$ cat src/rtl/stage_writeback_if.sv
// Memory-to-writeback stage bus: M-stage slot inputs, pipeline control,
// and the writeback outputs driven back toward the register file.
interface stage_writeback_if #(
  parameter int CNT_W = 32
);
  // Memory-stage slot
  logic             valid_M;
  logic             regwrite_M;
  logic             memtoreg_M;
  logic [2:0]       loadtype_M;
  logic [1:0]       byteoff_M;
  logic [31:0]      aluout_M;
  logic [31:0]      readdata_M;
  logic [4:0]       writereg_M;
  // Pipeline control for the MEM/WB register
  logic             stall_W;
  logic             flush_W;
  // Writeback results
  logic             regwrite_WB;
  logic [31:0]      result_WB;
  logic [4:0]       writereg_WB;
  logic             valid_WB;
  logic             misaligned_WB;
  logic [CNT_W-1:0] retired;

  // Upstream pipeline side: drives the slot and control, observes writeback.
  modport master (
    output valid_M, regwrite_M, memtoreg_M, loadtype_M, byteoff_M,
           aluout_M, readdata_M, writereg_M, stall_W, flush_W,
    input  regwrite_WB, result_WB, writereg_WB, valid_WB, misaligned_WB,
           retired
  );

  // Writeback stage side.
  modport slave (
    input  valid_M, regwrite_M, memtoreg_M, loadtype_M, byteoff_M,
           aluout_M, readdata_M, writereg_M, stall_W, flush_W,
    output regwrite_WB, result_WB, writereg_WB, valid_WB, misaligned_WB,
           retired
  );
endinterface

$ cat src/rtl/stage_writeback.sv
// Writeback stage: one MEM/WB pipeline register with stall/flush control,
// big-endian load extraction, alignment checking and a retirement counter.
// Load extraction and the write-enable qualification are evaluated on the
// M-side inputs and captured, so every WB output comes straight from a flop
// while still appearing exactly one cycle after its M inputs.
module stage_writeback #(
  parameter int CNT_W = 32
) (
  input  logic              clk,
  input  logic              reset,
  stage_writeback_if.slave  bus
);

  localparam logic [2:0] LT_LW  = 3'b000;
  localparam logic [2:0] LT_LH  = 3'b001;
  localparam logic [2:0] LT_LHU = 3'b010;
  localparam logic [2:0] LT_LB  = 3'b011;
  localparam logic [2:0] LT_LBU = 3'b100;

  // Big-endian sub-word selection with sign or zero extension.
  // Unlisted load codes fall back to a full-word load.
  function automatic logic [31:0] extract_load(
    input logic [2:0]  ltype,
    input logic [1:0]  off,
    input logic [31:0] word
  );
    logic [7:0]  byte_sel;
    logic [15:0] half_sel;
    logic [31:0] res;
    case (off)
      2'd0:    byte_sel = word[31:24];
      2'd1:    byte_sel = word[23:16];
      2'd2:    byte_sel = word[15:8];
      default: byte_sel = word[7:0];
    endcase
    half_sel = off[1] ? word[15:0] : word[31:16];
    case (ltype)
      LT_LH:   res = {{16{half_sel[15]}}, half_sel};
      LT_LHU:  res = {16'h0000, half_sel};
      LT_LB:   res = {{24{byte_sel[7]}}, byte_sel};
      LT_LBU:  res = {24'h00_0000, byte_sel};
      default: res = word;
    endcase
    return res;
  endfunction

  // Alignment rule by access size; byte loads can never be misaligned.
  function automatic logic illegal_align(
    input logic [2:0] ltype,
    input logic [1:0] off
  );
    logic bad;
    case (ltype)
      LT_LH, LT_LHU: bad = off[0];
      LT_LB, LT_LBU: bad = 1'b0;
      default:       bad = (off != 2'd0);
    endcase
    return bad;
  endfunction

  // Next-state values for the pipeline register
  logic        misaligned_s;
  logic        regwrite_s;
  logic [31:0] result_s;

  // MEM/WB register contents
  logic             valid_r;
  logic             regwrite_r;
  logic             misaligned_r;
  logic [31:0]      result_r;
  logic [4:0]       writereg_r;
  logic [CNT_W-1:0] retired_r;

  // Qualify the incoming slot: result mux, alignment check, write enable.
  always_comb begin
    misaligned_s = 1'b0;
    regwrite_s   = 1'b0;
    result_s     = 32'h0000_0000;
    misaligned_s = bus.valid_M & bus.memtoreg_M
                 & illegal_align(bus.loadtype_M, bus.byteoff_M);
    if (bus.memtoreg_M) begin
      result_s = extract_load(bus.loadtype_M, bus.byteoff_M, bus.readdata_M);
    end else begin
      result_s = bus.aluout_M;
    end
    // Register zero is hardwired; a misaligned load never writes.
    regwrite_s = bus.valid_M & bus.regwrite_M
               & (bus.writereg_M != 5'd0) & ~misaligned_s;
  end

  // MEM/WB register: flush squashes the slot, stall holds, otherwise load.
  always_ff @(posedge clk or negedge reset) begin
    if (!reset) begin
      valid_r      <= 1'b0;
      regwrite_r   <= 1'b0;
      misaligned_r <= 1'b0;
      result_r     <= 32'h0000_0000;
      writereg_r   <= 5'd0;
    end else if (bus.flush_W) begin
      // Squashed slot: its qualifiers must drop with valid.
      valid_r      <= 1'b0;
      regwrite_r   <= 1'b0;
      misaligned_r <= 1'b0;
      result_r     <= result_s;
      writereg_r   <= bus.writereg_M;
    end else if (bus.stall_W) begin
      valid_r      <= valid_r;
      regwrite_r   <= regwrite_r;
      misaligned_r <= misaligned_r;
      result_r     <= result_r;
      writereg_r   <= writereg_r;
    end else begin
      valid_r      <= bus.valid_M;
      regwrite_r   <= regwrite_s;
      misaligned_r <= misaligned_s;
      result_r     <= result_s;
      writereg_r   <= bus.writereg_M;
    end
  end

  // Retirement counter: a live slot counts on the edge that moves it out,
  // so a stalled slot counts once on release and a reset discards it.
  always_ff @(posedge clk or negedge reset) begin
    if (!reset) begin
      retired_r <= {CNT_W{1'b0}};
    end else if (valid_r && !bus.stall_W) begin
      retired_r <= retired_r + {{(CNT_W-1){1'b0}}, 1'b1};
    end else begin
      retired_r <= retired_r;
    end
  end

  assign bus.valid_WB      = valid_r;
  assign bus.regwrite_WB   = regwrite_r;
  assign bus.misaligned_WB = misaligned_r;
  assign bus.result_WB     = result_r;
  assign bus.writereg_WB   = writereg_r;
  assign bus.retired       = retired_r;

endmodule

$ cat src/flat_wrapper.sv
// flat-port wrapper written by rule: the top's interface ports become plain ports
module stage_writeback_flat 
#(
  parameter int CNT_W = 32
)
  (clk, reset, bus_valid_M, bus_regwrite_M, bus_memtoreg_M, bus_loadtype_M, bus_byteoff_M, bus_aluout_M, bus_readdata_M, bus_writereg_M, bus_stall_W, bus_flush_W, bus_regwrite_WB, bus_result_WB, bus_writereg_WB, bus_valid_WB, bus_misaligned_WB, bus_retired);
  stage_writeback_if #(.CNT_W(CNT_W)) bus_i ();
  input  logic clk;
  input  logic reset;
  input wire logic [$bits(bus_i.valid_M)-1:0] bus_valid_M;
  input wire logic [$bits(bus_i.regwrite_M)-1:0] bus_regwrite_M;
  input wire logic [$bits(bus_i.memtoreg_M)-1:0] bus_memtoreg_M;
  input wire logic [$bits(bus_i.loadtype_M)-1:0] bus_loadtype_M;
  input wire logic [$bits(bus_i.byteoff_M)-1:0] bus_byteoff_M;
  input wire logic [$bits(bus_i.aluout_M)-1:0] bus_aluout_M;
  input wire logic [$bits(bus_i.readdata_M)-1:0] bus_readdata_M;
  input wire logic [$bits(bus_i.writereg_M)-1:0] bus_writereg_M;
  input wire logic [$bits(bus_i.stall_W)-1:0] bus_stall_W;
  input wire logic [$bits(bus_i.flush_W)-1:0] bus_flush_W;
  output wire logic [$bits(bus_i.regwrite_WB)-1:0] bus_regwrite_WB;
  output wire logic [$bits(bus_i.result_WB)-1:0] bus_result_WB;
  output wire logic [$bits(bus_i.writereg_WB)-1:0] bus_writereg_WB;
  output wire logic [$bits(bus_i.valid_WB)-1:0] bus_valid_WB;
  output wire logic [$bits(bus_i.misaligned_WB)-1:0] bus_misaligned_WB;
  output wire logic [$bits(bus_i.retired)-1:0] bus_retired;
  assign bus_i.valid_M = bus_valid_M;
  assign bus_i.regwrite_M = bus_regwrite_M;
  assign bus_i.memtoreg_M = bus_memtoreg_M;
  assign bus_i.loadtype_M = bus_loadtype_M;
  assign bus_i.byteoff_M = bus_byteoff_M;
  assign bus_i.aluout_M = bus_aluout_M;
  assign bus_i.readdata_M = bus_readdata_M;
  assign bus_i.writereg_M = bus_writereg_M;
  assign bus_i.stall_W = bus_stall_W;
  assign bus_i.flush_W = bus_flush_W;
  assign bus_regwrite_WB = bus_i.regwrite_WB;
  assign bus_result_WB = bus_i.result_WB;
  assign bus_writereg_WB = bus_i.writereg_WB;
  assign bus_valid_WB = bus_i.valid_WB;
  assign bus_misaligned_WB = bus_i.misaligned_WB;
  assign bus_retired = bus_i.retired;
  stage_writeback #(.CNT_W(CNT_W)) u_core (.clk(clk), .reset(reset), .bus(bus_i));
endmodule
$ cat config.mk
export PLATFORM = ihp-sg13g2
export DESIGN_NAME = stage_writeback_flat
export DESIGN_NICKNAME = d
export VERILOG_FILES = /design/src/rtl/stage_writeback_if.sv /design/src/rtl/stage_writeback.sv /design/src/flat_wrapper.sv
export SDC_FILE = /design/constraint.sdc
export NUM_CORES = 1
export LEC_CHECK = 0
export BUFFER_PORTS_ARGS = -buffer_cell sg13g2_buf_2
export CORE_AREA = 18 18 134 137
export CTS_CLUSTER_DIAMETER = 120
export DETAILED_ROUTE_END_ITERATION = 12
export DIE_AREA = 0 0 152 155
export PLACE_DENSITY = 0.95
export SYNTH_ARGS = -nofsm -noshare
export SYNTH_HDL_FRONTEND = slang
export SYNTH_SLANG_ARGS = --single-unit
$ cat constraint.sdc
create_clock -name clk -period 2.2 [get_ports clk]
set_input_delay 0.44 -clock clk [delete_from_list [all_inputs] [get_ports clk]]
set_output_delay 0.44 -clock clk [all_outputs]
set_load 0.02 [all_outputs]
# Word-level counts from Yosys, hierarchy flattened
# Index checks and enable logic that the tools add are counted.
op_classes:
  add_sub_neg: 1
  eq_ne: 7
  muxes: 15
  n_bitwise: 6
  reduce_logical: 7
ops:
  columns: ["operator", "n"]
  rows:
  - ["32-bit one-hot mux with 4 select lines", 1]
  - ["32-bit 2-to-1 mux", 3]
  - ["32-bit by 1-bit adder with 32-bit output, second input constant", 1]
  - ["8-bit one-hot mux with 3 select lines", 1]
  - ["16-bit 2-to-1 mux", 1]
  - ["5-bit 2-to-1 mux", 2]
  - ["3-bit by 2-bit equality test with 1-bit output, second input constant", 2]
  - ["1-bit 2-to-1 mux", 6]
  - ["1-bit AND", 5]
  - ["5-bit nonzero test", 1]
  - ["2-bit OR reduction", 2]
  - ["3-bit by 1-bit equality test with 1-bit output, second input constant", 1]
  - ["3-bit equality test, second input constant", 1]
  - ["2-bit by 1-bit equality test with 1-bit output, second input constant", 1]
  - ["2-bit equality test, second input constant", 1]
  - ["2-bit zero test", 1]
  - ["2-bit by 1-bit inequality test with 1-bit output, second input constant", 1]
  - ["1-bit one-hot mux with 2 select lines", 1]
  - ["2-bit nonzero test", 1]
  - ["1-bit logical AND", 1]
  - ["1-bit zero test", 1]
  - ["1-bit NOT", 1]
totals:
  register_bits: 72
  in_bits: 81
  out_inout_bits: 72
  wordCells: 42

# Logic depth before layout (Yosys ltp)
# Gate-level depths: netlist of the first run.
logic_depth:
  ltp_word: 8
  mapped_depth: 8
  ltp_nobuf: 5

# Worst setup path before layout of the first run
# No wires, ideal clock.
synth_timing:
  path_kind: "input to register"
  start: "input port bus_byteoff_M[1]"
  end: "register u_core.result_r[18] (netlist: u_core.bus.result_WB[18])"
  setup_ns: 0.122
  arrival_ns: 1.244
  required_ns: 2.078
  path_slack_ns: 0.834
  path_stages: 8
  path_buffers: 3
  cell_sequence: "buf_8 > mux4_1 > mux2_1 > a21o_1 > buf_4 > buf_4 > a21oi_1 > nor3_1"
synth_between:
  elab_chain_cells: 6
  elab_cells_between_ends: 9
  classes_between: "eq/ne (2); mux (6); reduce/logical (1)"
synth_rtl:
  columns: ["item", "line_no", "source"]
  rows:
  - ["from (decl)", "flat_wrapper.sv:14", "input wire logic [$bits(bus_i.byteoff_M)-1:0] bus_byteoff_M;"]
  - ["2-bit equality test, or another cell as far along", "stage_writeback.sv:30", "case (off)"]
  - ["8-bit one-hot mux with 3 select lines", "stage_writeback.sv:30", null]
  - ["32-bit one-hot mux with 4 select lines *", "stage_writeback.sv:37", "case (ltype)"]
  - ["32-bit 2-to-1 mux *", "stage_writeback.sv:81", "if (bus.memtoreg_M) begin"]
  - ["32-bit 2-to-1 mux", "stage_writeback.sv:106", "end else if (bus.stall_W) begin"]
  - ["32-bit 2-to-1 mux *", "stage_writeback.sv:99", "end else if (bus.flush_W) begin"]
  - ["to (signal assigned)", "stage_writeback.sv:104", "result_r <= result_s;"]
  - ["to (signal assigned)", "stage_writeback.sv:110", "result_r <= result_r;"]
  - ["to (signal assigned)", "stage_writeback.sv:116", "result_r <= result_s;"]
  - ["to (decl)", "stage_writeback.sv:70", "logic [31:0] result_r;"]
# Every way passes the cells marked *; elsewhere a longest branch is shown, timed or not. The select of a mux whose other input is x is not followed.
# A chain may end at the register's enable or synchronous reset.

# Final worst setup path of the first run
layout_timing:
  start: "register u_core.retired_r[4] (netlist: u_core.bus.retired[4])"
  end: "register u_core.retired_r[23] (netlist: u_core.bus.retired[23])"
layout_between:
  elab_chain_cells: 1
layout_rtl:
  columns: ["item", "line_no", "source"]
  rows:
  - ["from (decl)", "stage_writeback.sv:72", "logic [CNT_W-1:0] retired_r;"]
  - ["from (signal assigned)", "stage_writeback.sv:125", "retired_r <= {CNT_W{1'b0}};"]
  - ["from (signal assigned)", "stage_writeback.sv:127", "retired_r <= retired_r + {{(CNT_W-1){1'b0}}, 1'b1};"]
  - ["from (signal assigned)", "stage_writeback.sv:129", "retired_r <= retired_r;"]
  - ["32-bit by 1-bit adder with 32-bit output", "stage_writeback.sv:127", null]
# Every way passes these cells.

==> metrics.yaml, run 1 <==
drt-initial-drc-count: 392
wirelength_um: 19000
ios: 153
dp_slack_ns: 0.447
tightest_slew_ns: 0.403
holdWs_ns: 0.250
required_ns: 2.41
nNetsFinal: 722
cts_htree_levels: 4
outcome: "finished with violations"
synth_xor_area_share_pct: 6.52
hold_violations: 0
pwr_density_cell_nw_per_um2: 363
vias: 4090
grt_max_degree: 17
antenna_found_initial: 0
ys_seq_area_share_pct: 48.0
setup_slack_ns: 0.661
synth_warnings: 1
grt_pass1_wl_um: 28500
cts_buffers: 17
critPathArrivalTime_ns: 1.75
netlist_instances: 457
layout_worst_path_cycle_share_pct: 70.0
end_kind: "flop"
crit_path_start_kind: "flop"
n_antenna_cell: 0
synth-simple-area-share_pct: 22.5
tap_cells: 0
hpwl_um: 15400
initial_core_util_pct: 54.2
hold_path_class: "input pin to flop"
drt-vias-per-instance: 6.32
ir_worst_vdd_mv: 4.20
drive_gt1_share_pct: 27.2
synth_ff_type: "dfrbpq_1"
die_h_um: 155
rsz0062_at_grt: "no"
gr-total-overflow: 0
fmax_ghz: 0.650
final-setup-viol-count: 0
hold_buffers: 0
clock_skew_ns: 0.00236
synth.cell_area_sq_um: 7350
area_growth_pct: 24.5
maxCapViolCount: 0
nFillCells: 620
place.gp.congestion: 0.610
cts_resized: 0
yosysUniqueCellTypes: 31
muxShareOfSynthArea_pct: 2.25
cts.sinks: 72
setup_tns_ns: 0
violations: "fanout limit"
max-clock-path-buffers: 2
syn_area_per_cell_sq_um: 16.1
fanout_violations: 1
cts_tree: "built"
leakage_nw: 343
synth_compound_area_share_pct: 14.3
crit_fanout: 6
clk_latency_ns: 0.33
wl_per_cell_um: 29.3
port_buffers: 152
drtPass1Iterations: 4
remaining_drc_errors: 0
synth_nets: 538
grt_pass1_vias: 4062
fp.dieArea_sq_um: 23600
die_w_um: 152
core_area_sq_um: 13600
num_rows: 31
root_buffer: "buf_4"
synth-seq-cells: 72
synth_comb_area_leader: "simple AND/OR/NAND/NOR gates"
grtUsageTotal_pct: 10.7
min_period_ns: 1.54
slew_headroom_pct: 83.9
cts.reportedPaths.clkPinSlew_ns: 0.03
drv_slew: 0
post-cts-setup-buffer-count: 0
critPathKind: "flop to flop"
antenna_left: 0
[logic make-up after synthesis]
kind of cell / count (synthesis)
flops: 72
xor+xnor: 33
mux: 8
compound gates: 104
simple gates: 185
buf+inv: 55
[critical path: stages, from the launching register on]
cell and delay (ns):
dfrbpq_1 0.24, nand3_1 0.21, nor3_2 0.20, nand4_1 0.40, nor3_1 0.23, xor2_1 0.14
[cell usage in the layout, fill, tap and decap left out]
cell      synthesis  routed
buf_2             8     152
dfrbpq_1         72      72
buf_1            21      50
nor3_1           49      49
nor2_1           39      39
o21ai_1          39      39
a21oi_1          32      32
inv_1            18      26
xnor2_1          23      23
nand2_1          21      21
a22oi_1          18      18
nand3_1          16      16
buf_8             4      16
nand2b_1         14      14
and2_1           13      13
nand4_1          13      13
a221oi_1         11      11
xor2_1           10      10
mux2_1            7       7
nor2b_1           6       6
a21o_1            4       4
nor2_2            3       3
nand3b_1          3       3
nor3_2            2       2
and4_1            2       2
mux4_1            1       1
or2_1             1       1
nand2_2           1       1
nor4_2            1       1
nor4_1            1       1
buf_4             4       1
[synthesized netlist by cell type (2+ instances only)]
cell type   n  area, sq um
xnor2_1    23          334
dfrbpq_1   72         3530
o21ai_1    39          354
a22oi_1    18          195
nor3_1     49          445
nor2b_1     6         54.4
a21o_1      4         50.8
nor2_2      3         32.7
nand4_1    13          142
buf_4       4         58.1
mux2_1      7          127
nor2_1     39          283
xor2_1     10          145
nand2b_1   14          127
nor3_2      2         32.7
buf_2       8         72.6
and2_1     13          118
inv_1      18         98.0
a21oi_1    32          290
nand3_1    16          145
nand3b_1    3         38.1
buf_1      21          152
buf_8       4         94.3
a221oi_1   11          160
nand2_1    21          152
and4_1      2         29.0
[area by class of cell]
type | instances | area [sq um] | area share [%]
Clock buffer | 17 | 392 | 4.28
Clock inverter | 8 | 43.5 | 0.476
Inverter | 18 | 98.0 | 1.07
Timing Repair Buffer | 202 | 1740 | 19.0
Sequential cell | 72 | 3530 | 38.6
Multi-Input combinational cell | 330 | 3350 | 36.6
[power breakdown]
part | total, mW | switching [mW] | internal, mW
Clock | 0.913 | 0.354 | 0.558
Sequential | 1.95 | 0.0550 | 1.89
Combinational | 0.463 | 0.276 | 0.188
Total | 3.32 | 0.685 | 2.64
[state kept, by name (all words and copies together), names as in the netlist]
name,count
u_core.bus.retired,32
u_core.bus.result_WB,32
u_core.bus.regwrite_WB,1
u_core.bus.writereg_WB,5
u_core.bus.misaligned_WB,1
u_core.bus.valid_WB,1
[worst paths after layout]
check                                                   startpoint                                    to  slack (ns)  cells after the start
worst max register to register   u_core.bus.retired[4]$_DFFE_PN0P_    u_core.bus.retired[23]$_DFFE_PN0P_        0.66                      5
max in group asynchronous                                    reset  u_core.bus.result_WB[21]$_DFFE_PN0P_        1.29                      3
worst max-delay path             u_core.bus.retired[4]$_DFFE_PN0P_    u_core.bus.retired[23]$_DFFE_PN0P_        0.66                      5
worst min register to register  u_core.bus.retired[31]$_DFFE_PN0P_    u_core.bus.retired[31]$_DFFE_PN0P_        0.29                      1
worst min-delay path                                   bus_flush_W  u_core.bus.misaligned_WB$_DFFE_PN0P_        0.25                      2
min in group asynchronous                                    reset  u_core.bus.result_WB[29]$_DFFE_PN0P_        0.36                      1
[layer usage]
| metal | global-route usage [%] | up-vias | part of all wire (%) | wire length, um |
|---|---|---|---|---|
| Metal5 | 0 | - | 0 | 0 |
| Metal4 | 0.0396 | 0 | 5.5 | 1050 |
| Metal2 | 29.0 | 1888 | 52 | 9830 |
| Metal3 | 15.7 | 175 | 43 | 8080 |
| Metal1 | - | 2027 | - | - |
[metrics by stage]
step | util [%] | total power [mW] | std cells | area (sq um)
floorplan | - | 2.19 | 457 | 7350
global route | 67.5 | 3.44 | 647 | 9150
global placement | 64.3 | 2.40 | 622 | 8710
CTS | 67.5 | 3.33 | 647 | 9150
finish | 67.5 | 3.32 | 647 | 9150
detailed placement | 64.3 | 2.42 | 622 | 8710
No activity file was read; power rests on OpenSTA's default activity.
==> inputs of run 2 (changes only) <==
--- a/config.mk
+++ b/config.mk
@@ -5,12 +5,13 @@
 export SDC_FILE = /design/constraint.sdc
 export NUM_CORES = 1
 export LEC_CHECK = 0
+export ABC_AREA = 1
 export BUFFER_PORTS_ARGS = -buffer_cell sg13g2_buf_2
-export CORE_AREA = 18 18 134 137
+export CORE_AREA = 18 18 136 139
 export CTS_CLUSTER_DIAMETER = 120
 export DETAILED_ROUTE_END_ITERATION = 12
-export DIE_AREA = 0 0 152 155
-export PLACE_DENSITY = 0.95
+export DIE_AREA = 0 0 154 157
+export PLACE_DENSITY = 0.89
 export SYNTH_ARGS = -nofsm -noshare
 export SYNTH_HDL_FRONTEND = slang
 export SYNTH_SLANG_ARGS = --single-unit
==> constraint.sdc (replaced) <==
create_clock -name clk -period 1.6 [get_ports clk]
set_input_delay 0.32 -clock clk [delete_from_list [all_inputs] [get_ports clk]]
set_output_delay 0.32 -clock clk [all_outputs]
set_load 0.02 [all_outputs]
==> run 2 against run 1 <==
Effect of this change:
- the run ends with fanout limit, setup timing unresolved
- routed wire length increased by 0.18%
- hold slack got worse by 0.070 ns
- total power grew 38%
- die area rose by 2.6%
- synthesized cell count up 0.22%
- combinational power increased by 43%
- largest cell class unchanged
==> metrics.yaml, run 2 <==
drtPass1Iterations: 5  # +1
synth.cell_area_sq_um: 6950  # -5.5%
required_ns: 1.81  # -0.60 ns
hpwl_um: 14700  # -4.8%
cts_htree_levels: 4  # unchanged
critPathLaunch: "u_core.bus.retired[3]$_DFFE_PN0P_"
area_growth_pct: 33.8
hold_violations: 0  # unchanged
final_cell_mix: "buf_2 (162), buf_1 (72), dfrbpq_1 (66)"
drt-vias-per-instance: 5.79  # -8.4%
rsz0062_at_grt: "yes"
final_common_cell: "buf_2"
cts.reportedPaths.clkPinSlew_ns: 0.03  # about the same
setup_slack_ns: -0.0991  # -0.760 ns
cts.sinks: 72  # unchanged
layout_worst_path_cycle_share_pct: 106  # +36 points
cts_buffers: 17  # unchanged
wirelength_um: 19000  # +0.18%
antenna_left: 0  # unchanged
vias: 4037  # -1.3%
initial_core_util_pct: 50.4  # -3.8 points
hold_path_class: "input pin to flop"
min-delay-start: "bus_writereg_M[3]"
synth-seq-cells: 72  # unchanged
root_buffer: "buf_4"
drive_gt1_share_pct: 29.3  # +2.1 points
die_h_um: 157  # +1.3%
synth_common_cells: "dfrbpq_1 (72), nand2_1 (62), inv_1 (57), nand3_1 (50), o21ai_1 (42)"
n_antenna_cell: 0  # unchanged
wl_per_cell_um: 27.2  # -7.0%
grt_pass1_vias: 4068  # +0.15%
port_buffers: 152  # unchanged
slew_headroom_pct: 87.6  # +3.7 points
fp.dieArea_sq_um: 24200  # +2.6%
holdWs_ns: 0.180  # -0.0697 ns
place.gp.congestion: 0.603  # -1.1%
grt_max_degree: 17  # unchanged
ys_seq_area_share_pct: 50.8  # +2.8 points
tightest_slew_ns: 0.311  # -0.0923 ns
max-clock-path-buffers: 2  # unchanged
gr-total-overflow: 0  # unchanged
drv_slew: 0  # unchanged
netlist_top_cells_area: "dfrbpq_1 (51%), nand3_1 (6.5%), nand2_1 (6.5%), o21ai_1 (5.5%), inv_1 (4.5%)"
nNetsFinal: 772  # +6.9%
end_kind: "flop"
cts_tree: "built"
leakage_nw: 348  # +1.4%
num_rows: 31  # unchanged
netlist_instances: 458  # +0.22%
crit_fanout: 4  # -2
grt_pass1_wl_um: 27500  # -3.5%
critPathKind: "flop to flop"
final-setup-viol-count: 6  # +6
violations: "fanout limit, setup timing"
core_area_sq_um: 13800  # +1.7%
grtUsageTotal_pct: 10.3  # -0.45 points
maxCapViolCount: 0  # unchanged
yosysMostFrequentCell: "dfrbpq_1"
ir_worst_vdd_mv: 7.98  # +90%
crit_path_start_kind: "flop"
die_w_um: 154  # +1.3%
synth_top_cell_by_area: "dfrbpq_1"
worst-r2r-setup-slack_ns: -0.1  # -0.76 ns
placedCellCount: 658  # +5.8%
yosysUniqueCellTypes: 21  # -32%
critPathArrivalTime_ns: 1.91  # +0.16 ns
synth_top_area_share_pct: 50.8  # +2.8 points
pwr_density_cell_nw_per_um2: 495  # +36%
fmax_ghz: 0.589  # -9.4%
instances_no_fill: 697  # +7.7%
syn_area_per_cell_sq_um: 15.2  # -5.7%
ios: 153  # unchanged
synth_warnings: 1  # unchanged
r2r_start: "u_core.bus.retired[3]$_DFFE_PN0P_"
min_period_ns: 1.70  # +0.160 ns
antenna_found_initial: 0  # unchanged
remaining_drc_errors: 0  # unchanged
synth_ff_type: "dfrbpq_1"
drt-initial-drc-count: 301  # -23%
clk_latency_ns: 0.33  # about the same
synth_nets: 539  # +0.19%
clock_skew_ns: 0.00472  # +0.00236 ns
fanout_violations: 1  # unchanged
outcome: "finished with violations"
tap_cells: 0  # unchanged
[run 2: cell count changes after synthesis, moves of 8 or more]
| cell | previous run | this run |
|---|---|---|
| nor3_1 | 49 | 3 |
| nand2_1 | 21 | 62 |
| inv_1 | 18 | 57 |
| nand3_1 | 16 | 50 |
| nor2_1 | 39 | 15 |
| nand2b_1 | 14 | 34 |
| and2_1 | 13 | 0 |
| a221oi_1 | 11 | 0 |
| xnor2_1 | 23 | 13 |
| a22oi_1 | 18 | 10 |
| buf_2 | 8 | 0 |
[run 2: worst paths after layout]
| kind | endpoint | depth (start not counted) |
|---|---|---|
| max | u_core.bus.retired[30]$_DFFE_PN0P_ | 11 |
| min | u_core.bus.writereg_WB[3]$_DFFE_PN0P_ | 3 |
| max reg2reg | u_core.bus.retired[30]$_DFFE_PN0P_ | 11 |
| min reg2reg | u_core.bus.retired[31]$_DFFE_PN0P_ | 1 |
| max in group asynchronous | u_core.bus.result_WB[10]$_DFFE_PN0P_ | 3 |
| min in group asynchronous | u_core.bus.result_WB[21]$_DFFE_PN0P_ | 1 |
[run 2: report_power, final]
group / switching, mW / total, mW / internal, mW
registers: 0.0636 / 2.67 / 2.61
clock network: 0.501 / 1.27 / 0.767
logic: 0.386 / 0.660 / 0.273
total: 0.951 / 4.60 / 3.65
[run 2: cells by family (layout without fill, tap and decap cells)]
group | count (synthesis) | after routing | share of synthesized area [%]
buf+inv | 78 | 317 | 6.71
mux | 11 | 11 | 2.87
flops | 72 | 72 | 50.8
simple gates | 190 | 190 | 23.5
xor+xnor | 24 | 24 | 5.01
compound gates | 83 | 83 | 11.1
[run 2: critical path: stages (launching register included)]
cell and delay (ns):
dfrbpq_2 0.20, nand2_2 0.06, nor3_2 0.13, nand4_1 0.19, nor3_2 0.15, nand4_1 0.18, nor3_2 0.14, nand4_1 0.12
buf_2 0.13, nor3_2 0.13, nand3_1 0.11, nand2_1 0.05
[run 2: metal layers]
layer	up-vias	routed length [um]	track usage [%]
Metal1	2029	-	-
Metal5	-	53	0
Metal2	1818	9720	26.1
Metal4	3	1460	1.32
Metal3	187	7750	15.3
[run 2: area by class of cell]
type | count | area [sq um]
fillers | 655 | 4480
flip-flops and latches | 72 | 3540
multi-input cells | 308 | 3000
repair buffers | 234 | 1990
clock buffers | 17 | 392
inverters | 58 | 330
clock inverters | 8 | 43.5
[run 2: what timing repair did]
item	4_1_cts	5_1_grt
endpoints found under the hold margin	0	0
endpoints found under the setup margin	2	8
pin swaps	0	12
hold buffers	0	0
gates resized for setup	0	17
cloned	0	0
setup buffers	5	11
[run 2: through the flow]
stage / cell area [sq um] / setup TNS, ns / util (%) / total power, mW / setup WS, ns
floorplan: 6970 / -0.892 / - / 3.01 / -0.251
finish: 9300 / -0.343 / 67.5 / 4.60 / -0.0991
CTS: 9180 / 0 / 66.6 / 4.60 / 0.000980
global route: 9300 / -1.22 / 67.5 / 4.77 / -0.239
detailed placement: 8710 / -1.08 / 63.2 / 3.34 / -0.238
global placement: 8710 / -0.124 / 63.2 / 3.31 / -0.0453
==> inputs of run 3 (changes only) <==
--- a/config.mk
+++ b/config.mk
@@ -6,12 +6,13 @@
 export NUM_CORES = 1
 export LEC_CHECK = 0
 export ABC_AREA = 1
-export BUFFER_PORTS_ARGS = -buffer_cell sg13g2_buf_2
-export CORE_AREA = 18 18 136 139
+export CORE_AREA = 18 18 125 128
+export CTS_BUF_LIST = sg13g2_buf_16
 export CTS_CLUSTER_DIAMETER = 120
 export DETAILED_ROUTE_END_ITERATION = 12
-export DIE_AREA = 0 0 154 157
-export PLACE_DENSITY = 0.89
+export DIE_AREA = 0 0 143 146
+export DONT_BUFFER_PORTS = 1
+export PLACE_DENSITY = 0.88
 export SYNTH_ARGS = -nofsm -noshare
 export SYNTH_HDL_FRONTEND = slang
 export SYNTH_SLANG_ARGS = --single-unit
==> run 3 against run 2 <==
Effect of this change:
- the flow finishes with violations (fanout limit)
- global-route usage rose by 0.88 points
- clock-buffer cell count did not move
- sequential cell count did not move
- critical endpoint unchanged
- largest power group unchanged
- highest routed layer unchanged
==> metrics.yaml, run 3 (synthesis gave the netlist of run 2 again) <==
wl_per_cell_um: 31.8  # +17%
clk_latency_ns: 0.21  # -0.12 ns
hold_violations: 0  # unchanged
drt-initial-drc-count: 314  # +4.3%
required_ns: 1.69  # -0.12 ns
place.gp.congestion: 0.632  # +4.8%
ios: 153  # unchanged
initial_core_util_pct: 61.6  # +11 points
tightest_slew_ns: 0.310  # -0.00101 ns
cts_tree: "built"
fmax_ghz: 0.629  # +6.9%
rr_worst_depth: 12  # +1
tap_cells: 0  # unchanged
worst-r2r-setup-slack_ns: 0.01  # +0.11 ns
final_common_cell: "dfrbpq_1"
crit_path_start_kind: "flop"
die_h_um: 146  # -7.0%
cp-endpoint: "u_core.bus.retired[30]$_DFFE_PN0P_"
fp.dieArea_sq_um: 20900  # -14%
rsz0062_at_grt: "yes"
timing.rr.end: "u_core.bus.retired[30]$_DFFE_PN0P_"
outcome: "finished with violations"
port_buffers: 0  # -100%
path_cells: "nand2_2, nor3_2, nand4_1, buf_4, nor3_2, nand4_1, nor3_2, nand4_1, buf_2, nor3_2, nand3_1, nand2_1"
antenna_left: 0  # unchanged
grt_max_degree: 73  # +56
layout_worst_path_cycle_share_pct: 99.3  # -6.9 points
critPathLaunch: "u_core.bus.retired[1]$_DFFE_PN0P_"
pwr_density_cell_nw_per_um2: 651  # +32%
pwr-share-comb_pct: 7.3  # -7.0 points
p_sw_share_pct: 19.3  # -1.4 points
cp_slowest_cell: "dfrbpq_2"
root_buffer: "buf_16"
core_area_sq_um: 11300  # -18%
cpPeakStageDelay_ns: 0.19  # about the same
design_area_sq_um: 8220  # -12%
r2r_start: "u_core.bus.retired[1]$_DFFE_PN0P_"
p_seq_share_pct: 51.6  # -6.5 points
hold_path_class: "input pin to asynchronous set/reset pin"
placed_cell_area_sq_um: 7310  # -16%
wirelength_um: 17000  # -11%
max-clock-path-buffers: 2  # unchanged
slew_headroom_pct: 87.6  # about the same
vias: 3465  # -14%
cts_htree_levels: 4  # unchanged
fanout_violations: 1  # unchanged
final-setup-viol-count: 0  # -6
crit_fanout: 3  # -1
final_cell_mix: "dfrbpq_1 (67), inv_1 (65), buf_1 (62)"
setup_tns_ns: 0  # +0.343 ns
leakage_nw: 253  # -27%
pwr-share-clk_pct: 41.1  # +14 points
n_antenna_cell: 0  # unchanged
cts.reportedPaths.clkPinSlew_ns: 0.02  # about the same
min_period_ns: 1.59  # -0.110 ns
cts_buffers: 17  # unchanged
gr-total-overflow: 0  # unchanged
area_growth_pct: 18.3
maxCapViolCount: 0  # unchanged
grt_pass1_vias: 3421  # -16%
die_w_um: 143  # -7.1%
critPathKind: "flop to flop"
clock_skew_ns: 0.00626  # +0.00154 ns
nNetsFinal: 609  # -21%
drt-vias-per-instance: 6.49  # +12%
drive_gt1_share_pct: 8.61  # -21 points
internal-power_mw: 4.32  # +18%
critical_path_depth: 12  # +1
grtUsageTotal_pct: 11.2  # +0.88 points
crit_family: "simple AND/OR/NAND/NOR gates"
switchingPower_mw: 1.03  # +8.5%
antenna_found_initial: 0  # unchanged
crit_buf_inv: 2  # +1
end_kind: "flop"
hpwl_um: 12900  # -12%
critPathMostFrequentCell: "nor3_2"
critPathArrivalTime_ns: 1.68  # -0.23 ns
drtPass1Iterations: 5  # unchanged
cts.sinks: 72  # unchanged
drv_slew: 0  # unchanged
holdWs_ns: 0.212  # +0.0314 ns
num_rows: 28  # -9.7%
ir_worst_vdd_mv: 7.24  # -9.3%
violations: "fanout limit"
grt_pass1_wl_um: 25100  # -8.6%
remaining_drc_errors: 0  # unchanged
-- run 3: cell count changes in the layout (fill, tap and decap cells not counted), sizes merged --
| cell | before | now |
|---|---|---|
| buf | 251 | 88 |
-- run 3: layout make-up --
cell class                      instances  area [sq um]
Timing Repair Buffer                   71           552
Fill cell                             481          3060
Clock buffer                           17           771
Clock inverter                          8          43.5
Multi-Input combinational cell        308          2990
Sequential cell                        72          3540
Inverter                               58           328
-- run 3: worst min-delay path by stage --
stage	end	slack, ns
2_1_floorplan	u_core.bus.retired[31]$_DFFE_PN0P_	0.32
3_3_place_gp	u_core.bus.retired[31]$_DFFE_PN0P_	0.34
3_5_place_dp	u_core.bus.retired[31]$_DFFE_PN0P_	0.34
4_1_cts	u_core.bus.valid_WB$_DFFE_PN0P_	0.20
5_1_grt	u_core.bus.result_WB[27]$_DFFE_PN0P_	0.21
6_report	u_core.bus.result_WB[27]$_DFFE_PN0P_	0.21
-- run 3: worst reg2reg max path, delay by kind of cell, from the launching register on --
kind                   cells  stage delay (ns)
DFF                        1             0.19
buffers and inverters      2             0.23
and+or+nand+nor           10             1.05
-- run 3: layer usage --
metal / GRT usage, % / wire (um) / vias up
Metal4: 0.238 / 706 / 2
Metal2: 28.6 / 8720 / 1607
Metal3: 16.9 / 7540 / 152
Metal5: 0 / 12 / -
Metal1: - / - / 1704
-- run 3: power by group through the flow --
stage	Combinational (mW)	Sequential (mW)	Clock, mW
finish	0.393	2.76	2.20
global route	0.437	2.77	2.29
CTS	0.382	2.75	2.21
detailed placement	0.379	2.76	0
global placement	0.363	2.76	0
floorplan	0.234	2.78	0
-- run 3: what timing repair did --
action / in CTS / in global routing
hold endpoints to repair: 0 / 0
endpoints found under the setup margin: 3 / 8
resized for setup: 2 / 11
setup buffers: 6 / 2
pin swaps: 4 / 7
hold buffers: 0 / 0
-- run 3: metrics by stage --
step / total power, mW / cells / setup WS, ns / util [%]
global placement: 3.13 / 502 / -0.0220 / 64.8
finish: 5.35 / 534 / 0.0111 / 72.9
CTS: 5.35 / 533 / 0.00326 / 72.6
detailed placement: 3.14 / 502 / -0.179 / 64.8
global route: 5.50 / 534 / -0.0931 / 72.9
floorplan: 3.01 / 458 / -0.251 / -
